### src/rtl/iobus_ctrl.sv
// CPU bus bridge: decodes each access to either a synchronous RAM port or a
// small I/O block (GPIO, display register, free-running counter).
module iobus_ctrl #(
    parameter int unsigned MEM_AW = 10
) (
    input  logic              clk,
    input  logic              rst,
    input  logic              cpu_req,
    input  logic              cpu_we,
    input  logic [31:0]       cpu_addr,
    input  logic [31:0]       cpu_wdata,
    output logic [31:0]       cpu_rdata,
    output logic              cpu_ready,
    output logic              mem_en,
    output logic              mem_we,
    output logic [MEM_AW-1:0] mem_addr,
    output logic [31:0]       mem_wdata,
    input  logic [31:0]       mem_rdata,
    input  logic [7:0]        sw,
    input  logic [3:0]        btn,
    output logic [7:0]        led,
    output logic [31:0]       disp_data
);

    typedef enum logic [1:0] {IDLE, MEM_ISSUE, MEM_WAIT, DONE} state_t;

    state_t      state;
    state_t      next_state;
    logic        sel_io;
    logic        accept;
    logic        io_wr;
    logic        io_rd;
    logic        ram_acc;
    logic        ram_cap;
    logic        ready_d;
    logic        mem_en_d;
    logic        mem_we_d;
    logic [31:0] io_rdata;
    logic [31:0] cnt;
    logic        unused_addr;

    // Only the decode, register-select and RAM word-address bits matter.
    assign unused_addr = ^cpu_addr;
    assign sel_io      = (cpu_addr[31:28] == 4'hF);

    always_ff @(posedge clk or posedge rst) begin
        if (rst) state <= IDLE;
        else     state <= next_state;
    end

    always_comb begin
        next_state = state;
        case (state)
            IDLE:      if (cpu_req) next_state = sel_io ? DONE : MEM_ISSUE;
            MEM_ISSUE: next_state = mem_we ? DONE : MEM_WAIT;
            MEM_WAIT:  next_state = DONE;
            DONE:      next_state = IDLE;
            default:   next_state = IDLE;
        endcase
    end

    // Request inputs are consumed only on the accepting edge; from then on the
    // access runs from registered copies (mem_* outputs and the FSM state).
    always_comb begin
        accept   = 1'b0;
        io_wr    = 1'b0;
        io_rd    = 1'b0;
        ram_acc  = 1'b0;
        ram_cap  = 1'b0;
        ready_d  = 1'b0;
        mem_en_d = 1'b0;
        mem_we_d = 1'b0;
        accept   = (state == IDLE) && cpu_req;
        io_wr    = accept && sel_io && cpu_we;
        io_rd    = accept && sel_io && !cpu_we;
        ram_acc  = accept && !sel_io;
        ram_cap  = (state == MEM_WAIT);
        ready_d  = (next_state == DONE);
        mem_en_d = (next_state == MEM_ISSUE);
        mem_we_d = mem_en_d && cpu_we;
    end

    always_comb begin
        io_rdata = 32'd0;
        case (cpu_addr[3:2])
            2'b00:   io_rdata = {20'd0, btn, sw};
            2'b01:   io_rdata = disp_data;
            2'b10:   io_rdata = cnt;
            default: io_rdata = 32'd0;
        endcase
    end

    always_ff @(posedge clk or posedge rst) begin
        if (rst) begin
            cpu_ready <= 1'b0;
            cpu_rdata <= 32'd0;
            mem_en    <= 1'b0;
            mem_we    <= 1'b0;
            mem_addr  <= '0;
            mem_wdata <= 32'd0;
            led       <= 8'd0;
            disp_data <= 32'd0;
            cnt       <= 32'd0;
        end else begin
            cpu_ready <= ready_d;
            mem_en    <= mem_en_d;
            mem_we    <= mem_we_d;
            if (ram_acc) begin
                mem_addr  <= cpu_addr[MEM_AW+1:2];
                mem_wdata <= cpu_wdata;
            end
            if (io_rd)        cpu_rdata <= io_rdata;
            else if (ram_cap) cpu_rdata <= mem_rdata;
            if (io_wr && cpu_addr[3:2] == 2'b00) led       <= cpu_wdata[7:0];
            if (io_wr && cpu_addr[3:2] == 2'b01) disp_data <= cpu_wdata;
            // A counter write takes priority over the free-running increment.
            if (io_wr && cpu_addr[3:2] == 2'b10) cnt <= cpu_wdata;
            else                                 cnt <= cnt + 32'd1;
        end
    end

endmodule

### config.mk
export PLATFORM = asap7
export DESIGN_NAME = iobus_ctrl
export DESIGN_NICKNAME = d
export VERILOG_FILES = /design/src/rtl/iobus_ctrl.sv
export SDC_FILE = /design/constraint.sdc
export NUM_CORES = 1
export LEC_CHECK = 0
export ABC_AREA = 1
export BUFFER_PORTS_ARGS = -buffer_cell BUFx2_ASAP7_75t_R
export CAP_MARGIN = 20
export CORE_MARGIN = 1
export CORE_UTILIZATION = 51
export CORNER = TC
export DETAILED_ROUTE_END_ITERATION = 8
export GPL_ROUTABILITY_DRIVEN = 0
export GPL_TIMING_DRIVEN = 0
export PLACE_DENSITY = 0.79
export SLEW_MARGIN = 30
export SYNTH_ARGS = -nofsm -noshare
export SYNTH_HDL_FRONTEND = slang
export SYNTH_SLANG_ARGS = --single-unit
### constraint.sdc
# times in ps, capacitances in fF
create_clock -name clk -period 460 [get_ports clk]
set_clock_uncertainty 5 [all_clocks]
set_input_delay 92 -clock clk [delete_from_list [all_inputs] [get_ports clk]]
set_output_delay 92 -clock clk [all_outputs]
set_load 1 [all_outputs]
## Word level (Yosys, flattened, before mapping)

Cells that the tools add are included.

- Bits of input ports: 112
- Register bits after elaboration: 151
- Logic and storage cells: 41
- Output and inout bits: 117

- Reductions and logical operators: 14
- Muxes and demuxes: 8
- Equality and inequality tests: 8
- Add/sub/neg operators: 1

Operators by type and width:

| kind | count |
|---|---|
| 2-to-1 mux 32 bit | 3 |
| one-hot mux 32 bit (3 select lines) | 1 |
| adder 32 x 1 -> 32 bit, second input constant | 1 |
| logical AND 1 bit | 9 |
| == test 2 bit, second input constant | 4 |
| one-hot mux 2 bit (4 select lines) | 1 |
| == test 2 x 1 -> 1 bit, second input constant | 3 |
| == test 4 bit, second input constant | 1 |
| logical NOT 2 bit | 2 |
| 2-to-1 mux 2 bit | 2 |
| logical NOT 1 bit | 2 |
| nonzero test 2 bit | 1 |
| 2-to-1 mux 1 bit | 1 |

## Longest topological paths before layout

Gate-level depths: netlist of the first run.

- Word-level depth: 6
- Depth in mapped cells: 9
- Gate-level depth less buffers: 7

## Least setup slack after synthesis of the first run

Ideal clock, no wire load.

- Path kind: in2reg
- Start: in cpu_addr[31]
- End: reg cpu_rdata[0]
- Setup time: 26.7 ps
- Setup slack: 160.5 ps
- Buffers on the path: 2
- Data required time: 428.3 ps
- Arrival time: 267.8 ps
- Cell stages on the path: 7
- Cell sequence: AND4x2 > NAND2x2 > OAI21x1 > BUFx6f > INVx5 > BUFx3 > OAI21x1

- Word-level cells in the longest chain between the ends: 4
- Elaborated cells on any way between the ends: 5
- Classes of those cells: eq/ne (1); mux (1); reduce/logical (3)

RTL lines:

| item | RTL line | source |
|---|---|---|
| start: declaration | 10 | `input logic [31:0] cpu_addr,` |
| == test 4 bit (*) | 44 | `assign sel_io = (cpu_addr[31:28] == 4'hF);` |
| logical AND 1 bit (*) (2 in a row) | 75 | `io_rd = accept && sel_io && !cpu_we;` |
| 2-to-1 mux 32 bit / nonzero test 2 bit (equally long branches) | n/a |  |
| end signal: assignment | 112 | `if (io_rd) cpu_rdata <= io_rdata;` |
| end signal: assignment | 113 | `else if (ram_cap) cpu_rdata <= mem_rdata;` |
| end: declaration | 12 | `output logic [31:0] cpu_rdata,` |

Mark *: on every way between the ends. The rest lies on a longest branch, timed or not.
A chain may end at the register's enable or synchronous reset.

## Final worst setup path of the first run

- Start: reg cnt[1]
- End: reg cnt[10]

- Word-level cells in the longest chain between the ends: 2

RTL lines:

| item | RTL line | source |
|---|---|---|
| start: declaration | 39 | `logic [31:0] cnt;` |
| start signal: assignment | 117 | `if (io_wr && cpu_addr[3:2] == 2'b10) cnt <= cpu_wdata;` |
| start signal: assignment | 118 | `else cnt <= cnt + 32'd1;` |
| adder 32 x 1 -> 32 bit | 118 |  |
| 2-to-1 mux 32 bit | 117 |  |

No other way between the ends.

==> metrics list, run 1 <==
* Outcome: completed
- Once the clock tree was built, the setup fixing pass inserted 0 buffers.
- Buffers inserted to repair hold after CTS numbered 0.
- On the worst path, the slowest cell contributes a delay of 79 ps.
- After clock tree synthesis, the clock-pin slew on the worst setup and hold paths is 18 ps.
- The floorplan has 59 rows.
* Critical path start-end classification: register to register
- Per-cell routed wire length: 2.048 microns
- The floorplan step defined a die boundary enclosing 329.3 sq um.
- Part of the cycle the worst path needs: 0.6818
- Detailed placement ended at an HPWL of 2535 microns.
* CP startpoint kind: register
- Violation count after the first detailed-routing iteration: between 100 and 150
- Area used by sequential logic in the layout: approximately 57 sq um
- In this run the cell area measured after placement is 159.1 sq um.
- First-pass GRT wire length: 4835 microns
* Yosys top cell area share: 0.4305
* Max-slew violation total from the final report: 0
- Maximum level of the CTS H-tree: 4
- Summing every instance area after synthesis gives approximately 130 sq um.
- The tree is rooted in a BUFx4_ASAP7_75t_R.
- Dominant cell type by count on the critical path: NAND2x1_ASAP7_75t_R
- The filler cells instantiated in the layout total 1436.
- Counting along the longest clock path gives a buffer depth of 2.
* Setup repair after global routing missed its margin: false
- The routed layout has 10060 vias.
- Most common flop cell mapped by yosys: DFFASRHQNx1_ASAP7_75t_R
* Area of the multi-input gates: 61.02 sq um
- At the later pin of the worst-skew pair, clock insertion delay measures about 85 ps.
- Fin crit period: 313.7 ps
- Reg-to-reg critical path startpoint: cnt[1]$_DFF_PP0_
- In the global route stage, overall resource usage came out at 0.1174.
* Setup WS post-layout: 146.4 ps
- The die is between 15 and 20 microns wide.
- The min-delay analysis places its worst path in the category primary input to asynchronous set/reset pin.
- After layout, the design draws a total of around 0.0016 W.
- DRC violations left: 0
- The endpoint identified for the worst register-to-register timing path is cnt[10]$_DFF_PP0_.
* Synthesis Warnings: 1
* Worst slack at placement: 121.5 ps
- TNS Setup: 0 ps
- Entering global routing, the biggest net connects 64 pins.
* Cell Pwr Density: 9590 nW/um^2
- WP data required: 518 ps
* Worst R2R Setup Slack: around 150 ps
* Clock sink count: around 150
- Non-filler cells in the finished layout: 1535
* Total placed cells including tap cells: 1504
* Synth async-reset ratio: 1.000
- For this design the static power due to leakage is 119.3 nW.
- In this run the worst setup path begins at cnt[1]$_DFF_PP0_.
- In the synthesized netlist, the cells that appear most often are INVx1_ASAP7_75t_R, OAI21x1_ASAP7_75t_R, DFFASRHQNx1_ASAP7_75t_R, NAND2x1_ASAP7_75t_R, NOR2x1_ASAP7_75t_R.
- Compared with the post-synthesis result, the final layout area differs by 23.34%.
- Net count of the finished layout: 1517
* Distinct cell type count of the synthesized netlist: 32
* Crit-path slowest cell: DFFASRHQNx1_ASAP7_75t_R
* Crit Path Max Fanout: 7
- In this run the count of I/O pins placed on the die edge is 229.
- Worst-case reg-to-reg path depth: 6
- Of the cells placed in the final design, the portion with a size suffix greater than 1 is 0.2406.
- The initial utilization of the core area, before any placement, comes to 0.5187.
- IR analysis of the VDD net gives a maximum drop of 4355 uV.
* Worst path top cell family by delay: simple AND/OR/NAND/NOR gates
* Average cell area after synthesis: 0.1296 sq um
- TritonCTS clock tree: done
- Finish-stage setup viols: 0
- After synthesis the netlist holds a flip-flop and latch count of 151.
- By instance count, the leading cell after synthesis is INVx1_ASAP7_75t_R.
- During placement, the flow inserted port buffers numbering 208.
- Maximum clock frequency: 3188 MHz
* Actual slew at the worst max-slew pin: 138.5 ps
- Overall routed net length: 3143 microns
- Synth Instances: 1026
- The repair_antennas step left the layout with diodes totalling 0.
- Global routing finished with a remaining overflow of 0.
- Mean number of vias per cell: 6.552
- The number of global-route vias before repair came to 9205.
- Measured against its own limit, the worst slew margin works out to 0.5672.
- Proportion of synthesized chip area in sequential cells: 0.4305
- Count of buffering cells on the critical path with inverters included: 0
* First-pass DRT Iterations: 4
- Once the clock tree was built, the resizer swapped 0 gates to a different size.
* Critical path arrival: 372 ps
- The biggest area contributor in the post-synthesis netlist is DFFASRHQNx1_ASAP7_75t_R.
- The die is 18.15 microns tall.
- Antenna Nets Post-Route: 0
- Count of max-cap constraint violations: 0
- Final hold vios: 0
* Crit path capture type: register
- Number of CTS-inserted buffers: 17
* Post-Layout Inst Area: 164.0 sq um
- The total area inside the core boundary comes to 256.3 sq um.
- Cell types with the largest area share after synthesis: DFFASRHQNx1_ASAP7_75t_R, OAI21x1_ASAP7_75t_R, NAND2x1_ASAP7_75t_R, INVx1_ASAP7_75t_R, NOR2x1_ASAP7_75t_R
- Chain of cells forming the critical path: NOR2x1 > NAND2x1 > NOR2x2 > NAND2x1 > XOR2x2 > OAI21x1
-- cell families after synthesis --
kind of cell	share of synthesized area
and+or+nand+nor	0.2240
buffers and inverters	0.1102
AOI/OAI and AO/OA	0.2132
DFF	0.4305
xor gates and xnor gates	0.02171
other	0.0003290
-- power by group --
group          total (W)  switching (W)  internal, W
logic           0.000634       0.000342     0.000292
registers       0.000587      0.0000815     0.000505
clock network   0.000352       0.000161     0.000191
total            0.00157       0.000584     0.000988
-- cell type report --
type,count,share of cell area
inverter,228,0.06215
tie,151,0.04028
buffer,47,0.02765
clock inverter,9,0.004979
multi-input combinational,599,0.3721
clock buffer,22,0.02498
sequential,151,0.3491
tap,118,0.02098
timing repair buffer,210,0.09780
-- flip-flops by register name, summed over array words and instances, names as in the netlist --
name	cells
mem_addr	10
mem_we	1
led	8
cnt	32
cpu_ready	1
state	2
disp_data	32
mem_wdata	32
mem_en	1
cpu_rdata	32
-- cells in the final DEF, fill, tap and decap left out, types with 2 or more instances in the layout --
cell                     Yosys  final
BUFx3_ASAP7_75t_R           10     10
AO31x2_ASAP7_75t_R           2      2
INVx1_ASAP7_75t_R          225    224
OAI21x1_ASAP7_75t_R        165    165
INVx3_ASAP7_75t_R            0      3
INVx4_ASAP7_75t_R            0      2
DFFASRHQNx1_ASAP7_75t_R    151    151
INVx5_ASAP7_75t_R            1      4
NOR2x2_ASAP7_75t_R           2      2
AND2x2_ASAP7_75t_R          20     20
NAND2x2_ASAP7_75t_R          3      3
BUFx2_ASAP7_75t_R           27    237
BUFx4f_ASAP7_75t_R           4      4
TIEHIx1_ASAP7_75t_R          1    151
AO22x1_ASAP7_75t_R          20     20
BUFx24_ASAP7_75t_R           0      2
AO21x1_ASAP7_75t_R          50     50
AND3x1_ASAP7_75t_R          24     24
NAND3x1_ASAP7_75t_R          3      3
NOR3x1_ASAP7_75t_R           2      2
XOR2x2_ASAP7_75t_R          17     17
BUFx10_ASAP7_75t_R           0     18
INVx6_ASAP7_75t_R            1      3
BUFx6f_ASAP7_75t_R           3      3
OR3x1_ASAP7_75t_R           20     20
BUFx12f_ASAP7_75t_R          3      3
NOR2x1_ASAP7_75t_R         110    110
AOI21x1_ASAP7_75t_R         14     14
NAND2x1_ASAP7_75t_R        141    141
-- worst max-delay path by stage --
stage | end | cells after the start
after global routing | cnt[10]$_DFF_PP0_ | 6
after global placement | mem_wdata[21]$_DFFE_PP0P_ | 2
final | cnt[10]$_DFF_PP0_ | 6
after detailed placement | cpu_rdata[0]$_DFFE_PP0P_ | 8
after floorplan | cpu_rdata[0]$_DFFE_PP0P_ | 7
after CTS | cnt[10]$_DFF_PP0_ | 6
-- through the flow --
step                hold WS [ps]  utilization
floorplan                  60.45            -
global placement           62.44       0.6169
detailed placement         62.87       0.6205
CTS                        16.08       0.6397
global route               10.14       0.6397
finish                     12.24       0.6397
-- per-layer routing --
layer | GRT usage | up-vias | routed length [microns]
M7 | 0 | - | 0
M6 | 0 | 0 | 0
M5 | 0.03548 | 0 | 127
M4 | 0.02832 | 133 | 412
M3 | 0.2281 | 760 | 1495
M2 | 0.2874 | 5419 | 1108
M1 | - | 3746 | -
Power figures use the tool's default switching activity.
==> run 2, diff against run 1 <==
--- a/config.mk
+++ b/config.mk
@@ -9,12 +9,12 @@
 export BUFFER_PORTS_ARGS = -buffer_cell BUFx2_ASAP7_75t_R
 export CAP_MARGIN = 20
 export CORE_MARGIN = 1
-export CORE_UTILIZATION = 51
+export CORE_UTILIZATION = 55
 export CORNER = TC
 export DETAILED_ROUTE_END_ITERATION = 8
 export GPL_ROUTABILITY_DRIVEN = 0
 export GPL_TIMING_DRIVEN = 0
-export PLACE_DENSITY = 0.79
+export PLACE_DENSITY = 0.81
 export SLEW_MARGIN = 30
 export SYNTH_ARGS = -nofsm -noshare
 export SYNTH_HDL_FRONTEND = slang
==> constraint.sdc (replaced) <==
# times in ps, capacitances in fF
create_clock -name clk -period 300 [get_ports clk]
set_clock_uncertainty 5 [all_clocks]
set_input_delay 60 -clock clk [delete_from_list [all_inputs] [get_ports clk]]
set_output_delay 60 -clock clk [all_outputs]
set_load 1 [all_outputs]
==> metrics list, run 2 (synthesis results as in run 1) <==
- The clock transition at the registers of the reported paths is 18 ps (about the same).
* Fraction of final layout cells sized beyond drive strength 1: 0.2730 (was 0.2406)
* Antenna Nets Post-Route: 0 (unchanged)
- The half-perimeter wire length of the detailed placement result came to 2548 microns (was 2535 microns).
* Detailed-route via count: 10350 (was 10060)
- Static leakage: 124.9 nW (was 119.3 nW)
* # port buffers: 208 (unchanged)
* Root Buffer: BUFx4_ASAP7_75t_R (unchanged)
* Core Box Area: 238.5 sq um (was 256.3 sq um)
- Setup repair after global routing missed its margin: false (unchanged)
- The total die area was 307.9 sq um (was 329.3 sq um).
- Worst path top cell family by delay: simple AND/OR/NAND/NOR gates (unchanged)
* Most frequent cells in the layout: BUFx2_ASAP7_75t_R, INVx1_ASAP7_75t_R, OAI21x1_ASAP7_75t_R (unchanged)
- DRC violations left: 0 (unchanged)
- The worst hold margin was 1.280 ps (was 12.24 ps).
- The path category of the worst min-delay check was primary input to register (was primary input to asynchronous set/reset pin).
- Crit-path slowest cell: DFFASRHQNx1_ASAP7_75t_R (unchanged)
* Reg-to-reg critical path startpoint: state[0]$_DFF_PP0_ (was cnt[1]$_DFF_PP0_)
- The power per standard cell area came to 14450 nW/um^2 (was 9590 nW/um^2).
- Clock buffer depth: 2 (unchanged)
- Number of cell rows: 57 (was 59)
- The number of diodes added for antenna fixing came to 0 (unchanged).
- Origin of the worst min-delay path: mem_rdata[19]
- The average wire length per cell after detail routing is 1.996 microns (was 2.048 microns).
- The maximum vdd drop came to 6955 uV (was 4355 uV).
- The actual slew at the worst max-slew pin is 70.70 ps (was 138.5 ps).
* Violation count after the first detailed-routing iteration: 146 (was 143)
- The final hold violation count is 0 (unchanged).
* Initial core utilization: 0.5574 (was 0.5187)
- Net count of the finished layout: 1575 (was 1517)
- Crit path capture type: register (unchanged)
* First-pass GRT wire length: 4984 microns (was 4835 microns)
* Number of global-route vias before repair: 9812 (was 9205)
* Largest stage delay on the critical path: 64 ps (was 79 ps)
* Maximum level of the CTS H-tree: 4 (unchanged)
- Count of buffering cells on the critical path with inverters included: 2 (was 0)
- Fin crit period: 287.1 ps (was 313.7 ps)
- The worst slew margin relative to its limit came to 0.7791 (was 0.5672).
- Clk Latency, worst-skew pair: 85 ps (about the same)
- The total detailed-routing wirelength is 3174 microns (was 3143 microns).
- Chain of cells forming the critical path: AND3x4 > NAND3x2 > INVx6 > NAND2x2 > BUFx12f > NAND2x1 > OAI21x1 (was NOR2x1 > NAND2x1 > NOR2x2 > NAND2x1 > XOR2x2 > OAI21x1)
- The area added between synthesis and finish is 27.40% (was 23.34%).
- Total power: 0.002448 W (was 0.001573 W)
- The number of buffers inserted during clock tree synthesis was 17 (unchanged).
- Count of max-cap constraint violations: 0 (unchanged)
- The launching element type of the critical path is a register (unchanged).
* Total grt overflow: 0 (unchanged)
- Die Span X: 17.55 microns (was 18.15 microns)
- The height of the chip came to 17.55 microns (was 18.15 microns).
- The total global routing track utilization came to 0.1283 (was 0.1174).
- The data required time of the worst path came to 359 ps (was 518 ps).
- Maximum clock frequency: 3483 MHz (was 3188 MHz)
* Crit Path Max Fanout: 10 (was 7)
- Largest net degree at the start of global routing: 46 (was 64)
- Outcome: completed (unchanged)
- Critical path start-end classification: register to register (unchanged)
- Part of the cycle the worst path needs: 0.9570 (was 0.6818)
- The boundary pin count is 229 (unchanged).
* Clock sink count: 151 (unchanged)
- Commonest non-fill, non-tap cell in the layout: BUFx2_ASAP7_75t_R (unchanged)
- The CTS tree is done (unchanged).
- The number of optimization iterations in the first detailed-route pass came to 4 (unchanged).
- The first element of the critical path was state[0]$_DFF_PP0_ (was cnt[1]$_DFF_PP0_).
* Mean number of vias per cell: 6.507 (was 6.552)
- The arrival time at the worst endpoint was 346 ps (was 372 ps).
- Max-slew violation total from the final report: 0 (unchanged)
- The number of setup violations in the final report came to 0 (unchanged).
[run 2: cell count changes in the layout (fill, tap and decap cells not counted), moves of 2 or more]
cell,delta
NAND2x1_ASAP7_75t_R,-2
BUFx2_ASAP7_75t_R,+50
NAND2x2_ASAP7_75t_R,+2
CKINVDCx6p67_ASAP7_75t_R,+2
BUFx3_ASAP7_75t_R,+6
[run 2: repair_timing]
item                                   CTS  global route
setup buffers                            2             4
resized for setup                        2             4
pin swaps                                1             3
setup endpoints to repair               45           103
endpoints found under the hold margin  129             9
hold buffers                            42             9
[run 2: tightest hold or removal path, stage by stage]
cell and delay (ps):
BUFx2_ASAP7_75t_R 15, INVx1_ASAP7_75t_R 8, OAI21x1_ASAP7_75t_R 8, OAI21x1_ASAP7_75t_R 8, OAI21x1_ASAP7_75t_R 8
[run 2: layout make-up]
class | instances | area, sq um
clock inverter | 11 | 1.516
tap | 114 | 3.324
fill | 1277 | 69.12
timing repair buffer | 268 | 20.72
multi-input combinational | 599 | 61.29
buffer | 47 | 4.578
inverter | 228 | 10.19
sequential | 151 | 57.24
tie | 151 | 6.605
clock buffer | 21 | 3.922
[run 2: stage by stage]
stage               instances  setup TNS, ps    util  worst slack (ps)  area [sq um]
floorplan                1176              0       -             18.62         139.5
global placement         1498          -6096  0.6625            -49.87         158.0
detailed placement       1501         -80.29  0.6683            -7.483         159.4
CTS                      1577              0  0.7050            0.1667         168.2
global route             1590              0  0.7102             4.633         169.4
finish                   1590              0  0.7102             12.89         169.4
[run 2: path summary, 6_finish.rpt]
| path | endpoint | slack [ps] | depth (start not counted) |
|---|---|---|---|
| worst max-delay path | disp_data[23]$_DFFE_PP0P_ | 13 | 7 |
| worst min-delay path | cpu_rdata[19]$_DFFE_PP0P_ | 1 | 5 |
| min in group asynchronous | cpu_ready$_DFF_PP0_ | 12 | 4 |
| max in group asynchronous | disp_data[26]$_DFFE_PP0P_ | 151 | 6 |
| worst max register to register | disp_data[23]$_DFFE_PP0P_ | 13 | 7 |
| worst min register to register | led[1]$_DFFE_PP0P_ | 62 | 2 |
[run 2: layer usage]
| layer | up-vias | routed length, microns | global-route usage |
|---|---|---|---|
| M6 | 0 | 0 | 0 |
| M4 | 133 | 464 | 0.03746 |
| M3 | 828 | 1541 | 0.2577 |
| M1 | 3863 | - | - |
| M7 | - | 0 | 0 |
| M2 | 5522 | 1044 | 0.2979 |
| M5 | 0 | 125 | 0.03798 |
[run 2: report_power, final]
part           internal (W)  switching (W)  total (W)
Combinational      0.000467       0.000540    0.00101
Clock              0.000288       0.000255   0.000543
Sequential         0.000775       0.000123   0.000898
